### src/rtl/cpu_pkg.sv
// cpu_pkg: shared opcodes, ALU encodings, FSM states
// and the decode bundle for the accumulator CPU controller.
package cpu_pkg;

  localparam logic [3:0] OP_NOP = 4'h0;
  localparam logic [3:0] OP_LDA = 4'h1;
  localparam logic [3:0] OP_STA = 4'h2;
  localparam logic [3:0] OP_ADD = 4'h3;
  localparam logic [3:0] OP_SUB = 4'h4;
  localparam logic [3:0] OP_JMP = 4'h5;
  localparam logic [3:0] OP_JZ  = 4'h6;
  localparam logic [3:0] OP_HLT = 4'hF;

  typedef enum logic [1:0] {
    ALU_PASS = 2'b00,
    ALU_ADD  = 2'b01,
    ALU_SUB  = 2'b10
  } alu_op_e;

  typedef enum logic [2:0] {
    S_IDLE,
    S_FETCH_ADDR,
    S_FETCH_MEM,
    S_DECODE,
    S_EXEC_ADDR,
    S_EXEC_MEM,
    S_HALT
  } state_e;

  typedef struct packed {
    logic    mem;
    logic    store;
    logic    jmp;
    logic    jz;
    logic    halt;
    logic    ill;
    alu_op_e alu;
  } dec_t;

  function automatic logic is_mem_op(
    input logic [3:0] op
  );
    return op inside {OP_LDA, OP_STA, OP_ADD, OP_SUB};
  endfunction

endpackage

### src/rtl/cpu_ctrl_if.sv
// cpu_ctrl_if: memory request bus between the
// controller (master) and the memory (slave).
interface cpu_ctrl_if;

  logic mem_rd;
  logic mem_wr;
  logic mem_ready;

  modport master (
    output mem_rd,
    output mem_wr,
    input  mem_ready
  );

  modport slave (
    input  mem_rd,
    input  mem_wr,
    output mem_ready
  );

endinterface

### src/rtl/cpu_decode.sv
// cpu_decode: classifies IR[15:12] into memory,
// jump, halt and illegal instruction classes.
module cpu_decode
  import cpu_pkg::*;
(
  input  logic [3:0] opcode,
  output dec_t       dec
);

  always_comb begin
    dec = '0;
    unique case (1'b1)
      (opcode == OP_NOP): begin
        dec.mem = 1'b0;
      end
      is_mem_op(opcode): begin
        dec.mem   = 1'b1;
        dec.store = (opcode == OP_STA);
        if (opcode == OP_ADD) begin
          dec.alu = ALU_ADD;
        end else if (opcode == OP_SUB) begin
          dec.alu = ALU_SUB;
        end else begin
          dec.alu = ALU_PASS;
        end
      end
      (opcode == OP_JMP): dec.jmp  = 1'b1;
      (opcode == OP_JZ):  dec.jz   = 1'b1;
      (opcode == OP_HLT): dec.halt = 1'b1;
      default:            dec.ill  = 1'b1;
    endcase
  end

endmodule

### src/rtl/cpu_ctrl.sv
// cpu_ctrl: multi-cycle control FSM for a 16-bit
// accumulator CPU, with retired-fetch counter.
module cpu_ctrl
  import cpu_pkg::*;
(
  input  logic        clk,
  input  logic        rst,
  input  logic        start,
  input  logic [3:0]  opcode,
  input  logic        zero,
  cpu_ctrl_if.master  bus,
  output logic        mar_load,
  output logic        mar_sel,
  output logic        ir_load,
  output logic        pc_inc,
  output logic        pc_load,
  output logic        acc_load,
  output logic [1:0]  alu_op,
  output logic        halted,
  output logic        illegal,
  output logic [15:0] instr_count
);

  state_e      state_q;
  state_e      state_d;
  dec_t        dec;
  logic        ill_q;
  logic [15:0] cnt_q;
  logic        mem_rd;
  logic        mem_wr;

  cpu_decode u_dec (
    .opcode (opcode),
    .dec    (dec)
  );

  always_ff @(posedge clk) begin
    if (rst) begin
      state_q <= S_IDLE;
      ill_q   <= 1'b0;
      cnt_q   <= '0;
    end else begin
      state_q <= state_d;
      if (state_q == S_DECODE && dec.ill) begin
        ill_q <= 1'b1;
      end
      if (ir_load) begin
        cnt_q <= cnt_q + 16'd1;
      end
    end
  end

  always_comb begin
    state_d  = state_q;
    mar_load = 1'b0;
    mar_sel  = 1'b0;
    ir_load  = 1'b0;
    pc_inc   = 1'b0;
    pc_load  = 1'b0;
    acc_load = 1'b0;
    alu_op   = ALU_PASS;
    mem_rd   = 1'b0;
    mem_wr   = 1'b0;
    halted   = 1'b0;
    unique case (state_q)
      S_IDLE: begin
        if (start) begin
          state_d = S_FETCH_ADDR;
        end
      end
      S_FETCH_ADDR: begin
        mar_load = 1'b1;
        state_d  = S_FETCH_MEM;
      end
      S_FETCH_MEM: begin
        mem_rd = 1'b1;
        if (bus.mem_ready) begin
          ir_load = 1'b1;
          pc_inc  = 1'b1;
          state_d = S_DECODE;
        end
      end
      S_DECODE: begin
        unique case (1'b1)
          (dec.halt | dec.ill): state_d = S_HALT;
          dec.mem:              state_d = S_EXEC_ADDR;
          default: begin
            pc_load = dec.jmp | (dec.jz & zero);
            state_d = S_FETCH_ADDR;
          end
        endcase
      end
      S_EXEC_ADDR: begin
        mar_load = 1'b1;
        mar_sel  = 1'b1;
        state_d  = S_EXEC_MEM;
      end
      S_EXEC_MEM: begin
        // stores write, every other mem-type op reads
        mem_wr = dec.store;
        mem_rd = ~dec.store;
        if (bus.mem_ready) begin
          acc_load = ~dec.store;
          alu_op   = dec.store ? ALU_PASS : dec.alu;
          state_d  = S_FETCH_ADDR;
        end
      end
      S_HALT: begin
        halted = 1'b1;
      end
      default: begin
        state_d = S_IDLE;
      end
    endcase
  end

  assign bus.mem_rd  = mem_rd;
  assign bus.mem_wr  = mem_wr;
  assign illegal     = ill_q;
  assign instr_count = cnt_q;

endmodule
### src/flat_wrapper.sv
// flat-port wrapper written by rule: the top's interface ports become plain ports
module cpu_ctrl_flat import cpu_pkg::*;
  (clk, rst, start, opcode, zero, mar_load, mar_sel, ir_load, pc_inc, pc_load, acc_load, alu_op, halted, illegal, instr_count, bus_mem_rd, bus_mem_wr, bus_mem_ready);
  cpu_ctrl_if bus_i ();
  input  logic clk;
  input  logic rst;
  input  logic start;
  input  logic [3:0] opcode;
  input  logic zero;
  output logic mar_load;
  output logic mar_sel;
  output logic ir_load;
  output logic pc_inc;
  output logic pc_load;
  output logic acc_load;
  output logic [1:0] alu_op;
  output logic halted;
  output logic illegal;
  output logic [15:0] instr_count;
  output wire logic [$bits(bus_i.mem_rd)-1:0] bus_mem_rd;
  output wire logic [$bits(bus_i.mem_wr)-1:0] bus_mem_wr;
  input wire logic [$bits(bus_i.mem_ready)-1:0] bus_mem_ready;
  assign bus_mem_rd = bus_i.mem_rd;
  assign bus_mem_wr = bus_i.mem_wr;
  assign bus_i.mem_ready = bus_mem_ready;
  cpu_ctrl u_core (.clk(clk), .rst(rst), .start(start), .opcode(opcode), .zero(zero), .bus(bus_i), .mar_load(mar_load), .mar_sel(mar_sel), .ir_load(ir_load), .pc_inc(pc_inc), .pc_load(pc_load), .acc_load(acc_load), .alu_op(alu_op), .halted(halted), .illegal(illegal), .instr_count(instr_count));
endmodule
### config.mk
export PLATFORM = asap7
export DESIGN_NAME = cpu_ctrl_flat
export DESIGN_NICKNAME = d
export VERILOG_FILES = /design/src/rtl/cpu_pkg.sv /design/src/rtl/cpu_ctrl_if.sv /design/src/rtl/cpu_decode.sv /design/src/rtl/cpu_ctrl.sv /design/src/flat_wrapper.sv
export SDC_FILE = /design/constraint.sdc
export NUM_CORES = 1
export LEC_CHECK = 0
export BUFFER_PORTS_ARGS = -buffer_cell BUFx4_ASAP7_75t_R
export CAP_MARGIN = 25
export CORE_MARGIN = 1.5
export CORE_UTILIZATION = 35
export CORNER = TC
export DETAILED_ROUTE_END_ITERATION = 8
export PLACE_DENSITY = 0.58
export SLEW_MARGIN = 0
export SYNTH_ARGS = -nofsm -noshare
export SYNTH_HDL_FRONTEND = slang
export SYNTH_SLANG_ARGS = --single-unit
### constraint.sdc
# times in ps, capacitances in fF
create_clock -name clk -period 308 [get_ports clk]
set_input_delay 30.8 -clock clk [delete_from_list [all_inputs] [get_ports clk]]
set_output_delay 30.8 -clock clk [all_outputs]
set_load 5 [all_outputs]
== Yosys cells after proc, flatten, opt, wreduce, memory -nomap -nowiden ==
Index checks and enable logic that the tools add are counted.
Storage, ports and cells
  output and inout bits: 28
  input bits: 9
  register bits: 20
  logic and storage cells: 61
Operators by class
  bitwise logic cells: 5
  eq/ne operators: 16
  reductions and logical operators: 8
  multiplexer cells: 28
  add/sub/neg operators: 1
Operators by type and width (number)
  $pmux W3 S7: 1
  $add A16 B1 Y16 const B: 1
  $mux W1: 16
  $eq A4 B3 Y1 const B: 3
  $mux W2: 6
  $eq A3 B3 Y1 const B: 3
  $mux W3: 3
  $eq A4 B2 Y1 const B: 2
  $eq A3 B2 Y1 const B: 2
  $ne A2 B2 Y1 const B: 3
  $pmux W3 S2: 1
  $reduce_or A5 Y1: 1
  $eq A4 B1 Y1 const B: 1
  $eq A4 B4 Y1 const B: 1
  $logic_not A4 Y1: 1
  $reduce_and A4 Y1: 1
  $reduce_bool A4 Y1: 1
  $reduce_or A2 Y1: 2
  $eq A3 B1 Y1 const B: 1
  $logic_not A3 Y1: 1
  $not A1 Y1: 2
  $or A1 B1 Y1: 2
  $pmux W1 S2: 1
  $and A1 B1 Y1: 1
  $logic_and A1 B1 Y1: 1

== Longest topological paths before layout ==
Gate-level depths: netlist (run 1).
  depth after elaboration: 8
  depth in mapped cells: 6
  gate-level depth less buffers: 4

== Modules after synthesis ==
From an unflattened synthesis (run 1), not the netlist that was laid out.
Unflattened totals
  cells, all modules: 140
  area, all modules: 16.417 um^2
By module, submodules not included
  cpu_ctrl: times used 1, area an instance 14.872 um^2, sequential area each 5.832 um^2, cells each 124
  cpu_decode: times used 1, area an instance 1.545 um^2, sequential area each 0.000 um^2, cells each 16

== Worst setup path before layout (run 1) ==
OpenSTA, ideal clock, no wires.
  path type: reg-to-reg
  start: register u_core.cnt_q[2] (netlist: u_core.instr_count[2])
  end: register u_core.cnt_q[10] (netlist: u_core.instr_count[10])
  setup time: 5.7 ps
  data arrival time: 232.1 ps
  cell stages (with the launch flop): 5
  slack: 70.2 ps
  data required time: 302.3 ps
  period minus slack after synthesis: 237.8 ps
  path buffers: 0
  path through: DFFHQNx1 > OR4x1 > OR4x2 > OR4x1 > AO21x2
On the way
  cells in the longest elaborated chain, start to end: 1
RTL lines
  start, declared: RTL line cpu_ctrl.sv:28  | logic [15:0] cnt_q;
  start signal, assigned: RTL line cpu_ctrl.sv:48  | cnt_q <= cnt_q + 16'd1;
  $add A16 B1 Y16: RTL line cpu_ctrl.sv:48
No other way between the ends.
A chain may end at the register's enable or synchronous reset.

== Final worst setup path (run 1) ==
  start: register u_core.state_q[2]
  end: output alu_op[0]
On the way
  cells in the longest elaborated chain, start to end: 2
RTL lines
  start, declared: RTL line cpu_ctrl.sv:24  | state_e state_q;
  start signal, assigned: RTL line cpu_ctrl.sv:43  | state_q <= state_d;
  $eq A3 B3 Y1: RTL line cpu_ctrl.sv:65  | unique case (state_q)
  $mux W2: RTL line cpu_ctrl.sv:65
  end, declared: RTL line flat_wrapper.sv:16  | output logic [1:0] alu_op;
No other way between the ends.

==> results.cfg, run 1 <==
[detailed_routing]
drc = 0
drtPass1Iterations = 2
route.m3.wl_um = 173
drtAntennaViolNets = 0
first_iter_violations = 31
wl_m2_um = 159
postRouteWirelength_um = 392
via_count = 1519
m4_length_um = 38
avgRoutedWirePerCell_um = 1.59
viasPerCell = 6.15

[cts]
cts_root_buf = BUFx2
cts_tree = done
htreeDepth = 1
cts_buffer_depth = 2
cts-buffers-inserted = 3
cts.sinks = 20
path_clk_slew_ps = 35
clk_latency_ps = 47

[global_route]
top_usage_layer = M2
grt_pass1_vias = 1377
overflow = 0
grt_util_m4 = 0.0265
grt_use_total = 0.0474
grt_pass1_wl_um = 638
gr-usage-m2 = 0.108
m3_usage = 0.0842
grt_max_degree = 18

[timing]
worstMarginPinSlew_ps = 113
fmax_mhz = 3420
finalMaxSlewViolations = 0
period_needed_ps = 292
period_share = 0.949
rsz0062_at_grt = false
worst_slack_ps = 15.6
skew_ps = 3.78
slew_headroom = 0.648
finalSetupTns_ps = 0
setup-violations-final = 0
hold_violations = 0

[worst_setup_path]
startpoint_type = register
cp_max_fo = 6
r2r-start = u_core.instr_count[2]
startpoint = u_core.state_q[2]
cp.required_ps = 277
critical_path_class = reg -> out
cp.arrival_ps = 262
cp-end-kind = output port

[floorplanning]
die_h_um = 10.3
coreArea_sq_um = 50.8
initial_utilization = 0.363
fp.dieArea_sq_um = 105
row_count = 26
die_x_um = 10.3
ioPinCount = 37

[finish]
nets = 205
antenna_cells = 0
register_area_sq_um = 5.85
area_growth_pct = 29.9
multi_input_area_sq_um = 10.8
drive_above_1_share = 0.395
fill_cells = 279
stdcell_area_sq_um = 23.9

[place]
place_area_sq_um = 23.3
pre_cts_ws_ps = 60.5
portBuffers = 36
routabilityCongestion = 0.529
dpl.hpwl_um = 309

[power_and_ir_drop]
ir_worst_vdd_uv = 1740
leakagePower_nw = 24.1
p_per_area_nw_per_um2 = 6850

[logic_synthesis]
synth_area_leaders = DFFHQNx1, AND3x1, INVx1
synthCells = 156
avgSynthCellArea_sq_um = 0.118
syn-num-nets = 165
synth_top_area_share = 0.316
ys_ff_latch = 20
synth-main-ff-cell = DFFHQNx1
syn_area_sq_um = 18.4
yosysTopAreaCell = DFFHQNx1
ys_seq_area_frac = 0.316
ys_warn_count = 1
ys_types = 32
synthArstFlopShare = 0

[status]
run_status = completed

[job]
max_cap_violations = 0

[min_path]
hp-class = in -> reg
hold_path.startpoint = rst
[what timing repair did]
item / in CTS / in global routing
gates resized for setup: 0 / 1
setup buffers: 0 / 3
endpoints found under the hold margin: 1 / 0
hold buffers: 1 / 0
setup endpoints to repair: 0 / 1
[final timing paths]
kind | to | slack, ps | cells after the start
setup / recovery | alu_op[0] | 16 | 4
hold / removal | u_core.instr_count[14] | 15 | 3
setup reg to reg | u_core.instr_count[10] | 55 | 4
hold reg to reg | u_core.instr_count[7] | 61 | 1
[cell type report]
cell class,count,share of cell area
multi-input combinational,101,0.450
sequential,20,0.244
timing repair buffer,43,0.178
tap,52,0.0633
inverter,27,0.0499
clock buffer,4,0.0140
[synth_stat cells, types with 2 or more instances]
cell      instances
INVx1            26
AND4x1            4
AO21x1           11
AOI21x1           2
OR3x1             9
OA21x2            4
NOR2x1            8
OR2x2             3
DFFHQNx1         20
OR4x1             6
XNOR2x2           5
BUFx3             3
OAI21x1           2
OR4x2             2
BUFx2             5
AND5x1            4
AND2x2            6
AND3x1           16
OR5x1             3
NAND2x1           5
[metal layers]
layer | vias up | share of wire
M7 | - | 0
M6 | 0 | 0
M5 | 0 | 0.051
M4 | 24 | 0.097
M3 | 84 | 0.44
M2 | 791 | 0.41
M1 | 620 | -
[power breakdown]
group          leakage [nW]  switching (mW)  internal, mW
registers              4.45         0.00187        0.0794
logic                  19.3          0.0233        0.0194
clock network         0.341          0.0241        0.0160
total                  24.1          0.0493         0.115
[registers in the layout, indices dropped and copies added, names as in the netlist]
register	cells
u_core.illegal	1
u_core.instr_count	16
u_core.state_q	3
[layout by cell type, fill, tap and decap left out]
cell type | synthesis | routed
BUFx2 | 5 | 4
BUFx4f | 0 | 1
AO211x2 | 1 | 1
AOI221x1 | 1 | 1
AO21x1 | 11 | 11
AOI211x1 | 1 | 1
AO32x1 | 1 | 1
NAND2x1 | 5 | 5
AND5x1 | 4 | 4
INVx2 | 1 | 1
AO21x2 | 1 | 1
XOR2x2 | 1 | 1
OR3x1 | 9 | 9
AND5x2 | 1 | 1
AND4x1 | 4 | 4
OA21x2 | 4 | 4
OA31x2 | 1 | 1
NOR2x1 | 8 | 8
AOI21x1 | 2 | 2
BUFx3 | 3 | 6
OR4x2 | 2 | 2
INVx1 | 26 | 26
AND3x2 | 1 | 1
OR2x2 | 3 | 3
DFFHQNx1 | 20 | 19
AO31x2 | 1 | 1
DFFHQNx2 | 0 | 1
OR5x1 | 3 | 3
OAI21x1 | 2 | 2
BUFx4 | 0 | 36
OA211x2 | 1 | 1
OR4x1 | 6 | 6
XNOR2x2 | 5 | 5
AND2x2 | 6 | 6
AND3x1 | 16 | 16
[metrics by stage]
stage,cells,util,total power [mW],hold slack [ps]
floorplan,156,-,0.116,45.6
finish,247,0.471,0.164,15.4
global route,247,0.471,0.170,13.9
global placement,239,0.458,0.126,56.6
CTS,244,0.466,0.164,13.9
detailed placement,239,0.458,0.126,57.0
[critical path, stage by stage, from the launching register on]
cell	delay, ps
DFFHQNx2	76
INVx1	25
AND3x1	38
AND5x1	44
BUFx4	30
[cells by family after synthesis]
kind of cell / synth area share
buffers and inverters: 0.0989
flip-flops: 0.316
AND/OR/NAND/NOR: 0.357
AO/OA/AOI/OAI: 0.176
XOR/XNOR: 0.0522
No activity file was read; power rests on OpenSTA's default activity.
==> run 2, diff against run 1 <==
--- a/config.mk
+++ b/config.mk
@@ -11,7 +11,8 @@
 export CORE_UTILIZATION = 35
 export CORNER = TC
 export DETAILED_ROUTE_END_ITERATION = 8
-export PLACE_DENSITY = 0.58
+export PLACE_DENSITY = 0.6
+export SETUP_SLACK_MARGIN = 50.0
 export SLEW_MARGIN = 0
 export SYNTH_ARGS = -nofsm -noshare
 export SYNTH_HDL_FRONTEND = slang
==> constraint.sdc (replaced) <==
# times in ps, capacitances in fF
create_clock -name clk -period 248 [get_ports clk]
set_input_delay 24.8 -clock clk [delete_from_list [all_inputs] [get_ports clk]]
set_output_delay 24.8 -clock clk [all_outputs]
set_load 5 [all_outputs]
==> run 2 against run 1 <==
Effect of this change:
- the run now ends with setup timing unresolved
- core utilization grew 9.9 points
- combinational power grew 83%
- final cell count grew 13%
- critical path depth grew 1
==> results.cfg, run 2 (same netlist as run 1, synthesis figures left out) <==
[worst_setup_path]
cp-end-kind = output port
critical_path_class = reg -> out
critPathMaxStageDelay_ps = 66
cp.arrival_ps = 237
cp_max_fo = 6
cp.required_ps = 223
crit_path_cell_trace = BUFx6f, INVx4, AND3x4, AND4x2, BUFx6f
crit_top_cell = BUFx6f
startpoint_type = register
crit_slowest_cell = DFFHQNx1

[cts]
cts_buffer_depth = 2
cts-buffers-inserted = 3
cts_tree = done
path_clk_slew_ps = 34
clk_latency_ps = 47
htreeDepth = 1
cts.sinks = 20
cts_root_buf = BUFx2

[floorplanning]
fp.dieArea_sq_um = 105
initial_utilization = 0.363
die_h_um = 10.3
row_count = 26
ioPinCount = 37
coreArea_sq_um = 50.8
die_x_um = 10.3

[finish]
multi_input_area_sq_um = 11.8
drive_above_1_share = 0.564
layout_commonest_cell = BUFx3
register_area_sq_um = 5.83
stdcell_count = 279
area_growth_pct = 57.3
fill_cells = 264
layout_common_cells = BUFx3, BUFx6f, DFFHQNx1
nets = 238
finish.utilization = 0.571
antenna_cells = 0
stdcell_area_sq_um = 29.0
largest_reg_flops = 16

[global_route]
grt_use_total = 0.0541
grt_pass1_vias = 1623
grt_pass1_wl_um = 722
grt_max_degree = 11
overflow = 0

[power_and_ir_drop]
p_switching_mw = 0.0684
p_per_area_nw_per_um2 = 7620
p_sw_frac = 0.310
ir_worst_vdd_uv = 1640
p_int_mw = 0.152
leakagePower_nw = 35.5
pwr-share-comb = 0.353
pwr-share-clk = 0.191
total_power_mw = 0.221
pwr-share-seq = 0.456

[min_path]
hp-class = in -> reg

[detailed_routing]
postRouteWirelength_um = 454
drc = 0
drtAntennaViolNets = 0
via_count = 1692
avgRoutedWirePerCell_um = 1.63
drtPass1Iterations = 2
first_iter_violations = 7
viasPerCell = 6.06

[status]
run_status = finished, violations left
violations = setup timing

[timing]
hold_slack_ps = 11.7
slew_headroom = 0.806
skew_ps = 3.82
period_share = 1.06
fmax_mhz = 3820
setup-violations-final = 7
finalSetupTns_ps = -53.6
worstMarginPinSlew_ps = 62.2
rsz0062_at_grt = true
hold_violations = 0
worst_slack_ps = -14.0
period_needed_ps = 262
finalMaxSlewViolations = 0

[place]
placed_cells = 247
dpl.hpwl_um = 325
portBuffers = 36
routabilityCongestion = 0.519
pre_cts_ws_ps = 9.12
place_area_sq_um = 24.3

[job]
max_cap_violations = 0
==> run 2: power by group through the flow <==
stage	registers, mW	clock network (mW)	logic, mW
floorplan	0.105	0	0.0416
global placement	0.105	0	0.0536
detailed placement	0.105	0	0.0539
CTS	0.101	0.0419	0.0729
global route	0.101	0.0457	0.0808
finish	0.101	0.0422	0.0780
==> run 2: final cells by class <==
| type | instances | area share |
|---|---|---|
| well taps | 52 | 0.0523 |
| multi-input cells | 102 | 0.406 |
| inverters | 27 | 0.0488 |
| flip-flops and latches | 20 | 0.201 |
| clock buffers | 3 | 0.00755 |
| repair buffers | 75 | 0.284 |
==> run 2: path summary, 6_finish.rpt <==
check / cells after the start / end / slack, ps / startpoint
max reg2reg: 4 / u_core.instr_count[10] / 15 / u_core.instr_count[0]
max: 5 / bus_mem_wr / -14 / u_core.state_q[2]
min reg2reg: 2 / u_core.instr_count[7] / 73 / u_core.instr_count[7]
min: 3 / u_core.instr_count[14] / 12 / rst
==> run 2: what timing repair did <==
action | in CTS | in global routing
pin swaps | 19 | 11
hold buffers | 1 | 0
endpoints found under the hold margin | 3 | 0
setup buffers | 16 | 11
gates cloned | 1 | 0
setup endpoints to repair | 29 | 35
resized for setup | 50 | 16
==> run 2: per-layer routing <==
layer | routed length (um) | GRT usage | vias to the layer above
M3 | 224 | 0.110 | 95
M4 | 49 | 0.0249 | 20
M6 | 0 | 0 | 0
M1 | - | - | 689
M5 | 15 | 0.0221 | 0
M2 | 164 | 0.106 | 888
M7 | 0 | 0 | -
==> run 2: worst max-delay path, delay by kind of cell, from the launching register on <==
| family | cells | cell delay [ps] |
|---|---|---|
| flops | 1 | 66 |
| simple gates | 2 | 65 |
| buf+inv | 3 | 57 |
==> run 3, diff against run 2 <==
--- a/config.mk
+++ b/config.mk
@@ -6,12 +6,11 @@
 export NUM_CORES = 1
 export LEC_CHECK = 0
 export BUFFER_PORTS_ARGS = -buffer_cell BUFx4_ASAP7_75t_R
-export CAP_MARGIN = 25
 export CORE_MARGIN = 1.5
 export CORE_UTILIZATION = 35
 export CORNER = TC
 export DETAILED_ROUTE_END_ITERATION = 8
-export PLACE_DENSITY = 0.6
+export PLACE_DENSITY = 0.58
 export SETUP_SLACK_MARGIN = 50.0
 export SLEW_MARGIN = 0
 export SYNTH_ARGS = -nofsm -noshare
==> constraint.sdc (replaced) <==
# times in ps, capacitances in fF
create_clock -name clk -period 290 [get_ports clk]
set_input_delay 29 -clock clk [delete_from_list [all_inputs] [get_ports clk]]
set_output_delay 29 -clock clk [all_outputs]
set_load 5 [all_outputs]
==> run 3 against run 2 <==
Effect of this change:
- the flow now finishes without violations
- sequential cell count did not move
- sequential power fell by 15%
- via count fell by 1.4%
- hold slack improved by 1.3 ps
- final area fell by 4.9%
- power fell by 13%
- non-clock buffer count fell by 10
- largest cell class unchanged
- clock-buffer cell count rose by 1
- sequential share of layout area rose by 1.1 points
- first-iteration DRC count rose to 6.3 times the previous value
==> results.cfg, run 3 (same netlist as run 1, synthesis figures left out) <==
[worst_setup_path]
r2r_cells = 7
r2r_end = u_core.instr_count[10]
crit_top_cell = BUFx6f
cp.required_ps = 261
reg2reg_slack_ps = 31
r2r-start = u_core.state_q[2]
critical_path_class = reg -> out
crit_path_cell_trace = BUFx6f, BUFx6f, AND3x4, AND4x1, BUFx6f
cp_max_fo = 3
startpoint = u_core.state_q[2]
cp-end-kind = output port
crit_slowest_cell = DFFHQNx2
startpoint_type = register
cp.arrival_ps = 237
endpoint = pc_load
critPathMaxStageDelay_ps = 71

[detailed_routing]
wl_m2_um = 182
drtAntennaViolNets = 0
drc = 0
m4_length_um = 37
postRouteWirelength_um = 460
first_iter_violations = 44
route.m3.wl_um = 219
drtPass1Iterations = 2
viasPerCell = 6.18
avgRoutedWirePerCell_um = 1.70
via_count = 1668

[floorplanning]
die_x_um = 10.3
die_h_um = 10.3
initial_utilization = 0.363
ioPinCount = 37
row_count = 26
fp.dieArea_sq_um = 105
coreArea_sq_um = 50.8

[power_and_ir_drop]
p_int_mw = 0.134
ir_worst_vdd_uv = 2040
pwr-share-comb = 0.326
p_per_area_nw_per_um2 = 7000
total_power_mw = 0.193
pwr-share-seq = 0.447
leakagePower_nw = 31.4
p_switching_mw = 0.0592
pwr-share-clk = 0.226
p_sw_frac = 0.307

[cts]
htreeDepth = 1
cts_buffer_depth = 2
cts_tree = done
clk_latency_ps = 48
cts-buffers-inserted = 3
cts_root_buf = BUFx2
path_clk_slew_ps = 38
cts.sinks = 20

[finish]
register_area_sq_um = 5.85
antenna_cells = 0
fill_cells = 259
largest_reg_flops = 16
nets = 228
drive_above_1_share = 0.486
area_growth_pct = 49.5
finish.utilization = 0.542
multi_input_area_sq_um = 11.5
layout_commonest_cell = BUFx4
layout_common_cells = BUFx4, INVx1, DFFHQNx1

[timing]
hold_slack_ps = 13.0
skew_ps = 4.31
rsz0062_at_grt = true
hold_violations = 0
finalSetupTns_ps = 0
finalMaxSlewViolations = 0
worstMarginPinSlew_ps = 56.0
slew_headroom = 0.825
worst_slack_ps = 23.8
period_share = 0.918
period_needed_ps = 266
setup-violations-final = 0
fmax_mhz = 3760

[global_route]
grt_pass1_wl_um = 737
grt_max_degree = 12
overflow = 0
grt_use_total = 0.0550
grt_pass1_vias = 1629

[min_path]
hp-class = in -> reg
hold_path.startpoint = rst

[place]
portBuffers = 36
pre_cts_ws_ps = 40.1
routabilityCongestion = 0.536
dpl.hpwl_um = 324

[job]
max_cap_violations = 0

[status]
run_status = completed
-- run 3: changes by cell type in the layout (fill, tap and decap cells not counted), moves of 4 or more --
cell	previous run	this run
INVx2	6	2
BUFx4	16	27
INVx1	17	24
BUFx6f	24	16
BUFx3	32	18
-- run 3: what timing repair did --
item / 4_1_cts / 5_1_grt
cloned: 1 / 0
hold buffers: 1 / 0
resized for setup: 23 / 13
hold endpoints to repair: 2 / 0
setup endpoints to repair: 19 / 25
pin swaps: 14 / 10
setup buffers: 20 / 3
-- run 3: through the flow --
stage,cell area (sq um),std cells
6_report,27.6,270
5_1_grt,27.6,270
3_5_place_dp,23.4,241
2_1_floorplan,18.4,156
4_1_cts,26.6,267
3_3_place_gp,23.4,241
-- run 3: power by group through the flow --
stage          sequential [mW]  combinational [mW]  clock, mW
5_1_grt                 0.0864              0.0654     0.0461
4_1_cts                 0.0861              0.0582     0.0436
3_5_place_dp            0.0902              0.0453          0
2_1_floorplan           0.0892              0.0340          0
3_3_place_gp            0.0902              0.0453          0
6_report                0.0863              0.0630     0.0437
-- run 3: how the worst min path moves through the flow --
stage,endpoint,slack [ps],cells past startpoint
floorplan,u_core.state_q[2],44,2
global placement,u_core.instr_count[14],55,2
detailed placement,u_core.instr_count[14],56,2
CTS,u_core.instr_count[14],13,3
global route,u_core.instr_count[14],11,3
finish,u_core.instr_count[14],13,3
-- run 3: cell type report --
class                   instances  area share
multi-input cells             102       0.419
repair buffers                 65       0.257
flip-flops and latches         20       0.212
well taps                      52      0.0550
inverters                      27      0.0450
clock buffers                   4      0.0122
-- run 3: critical path: cells and delay by family, from the launching register on --
kind	cells	cell delay (ps)
DFF	1	71
buffers and inverters	3	60
and+or+nand+nor	2	58
-- run 3: routing by layer --
metal  global-route usage  part of all wire  vias up
M7                      0                 0        -
M6                      0                 0        0
M5                 0.0160             0.046        0
M4                 0.0222             0.080       24
M3                  0.111              0.48       97
M2                  0.118              0.40      877
M1                      -                 -      670
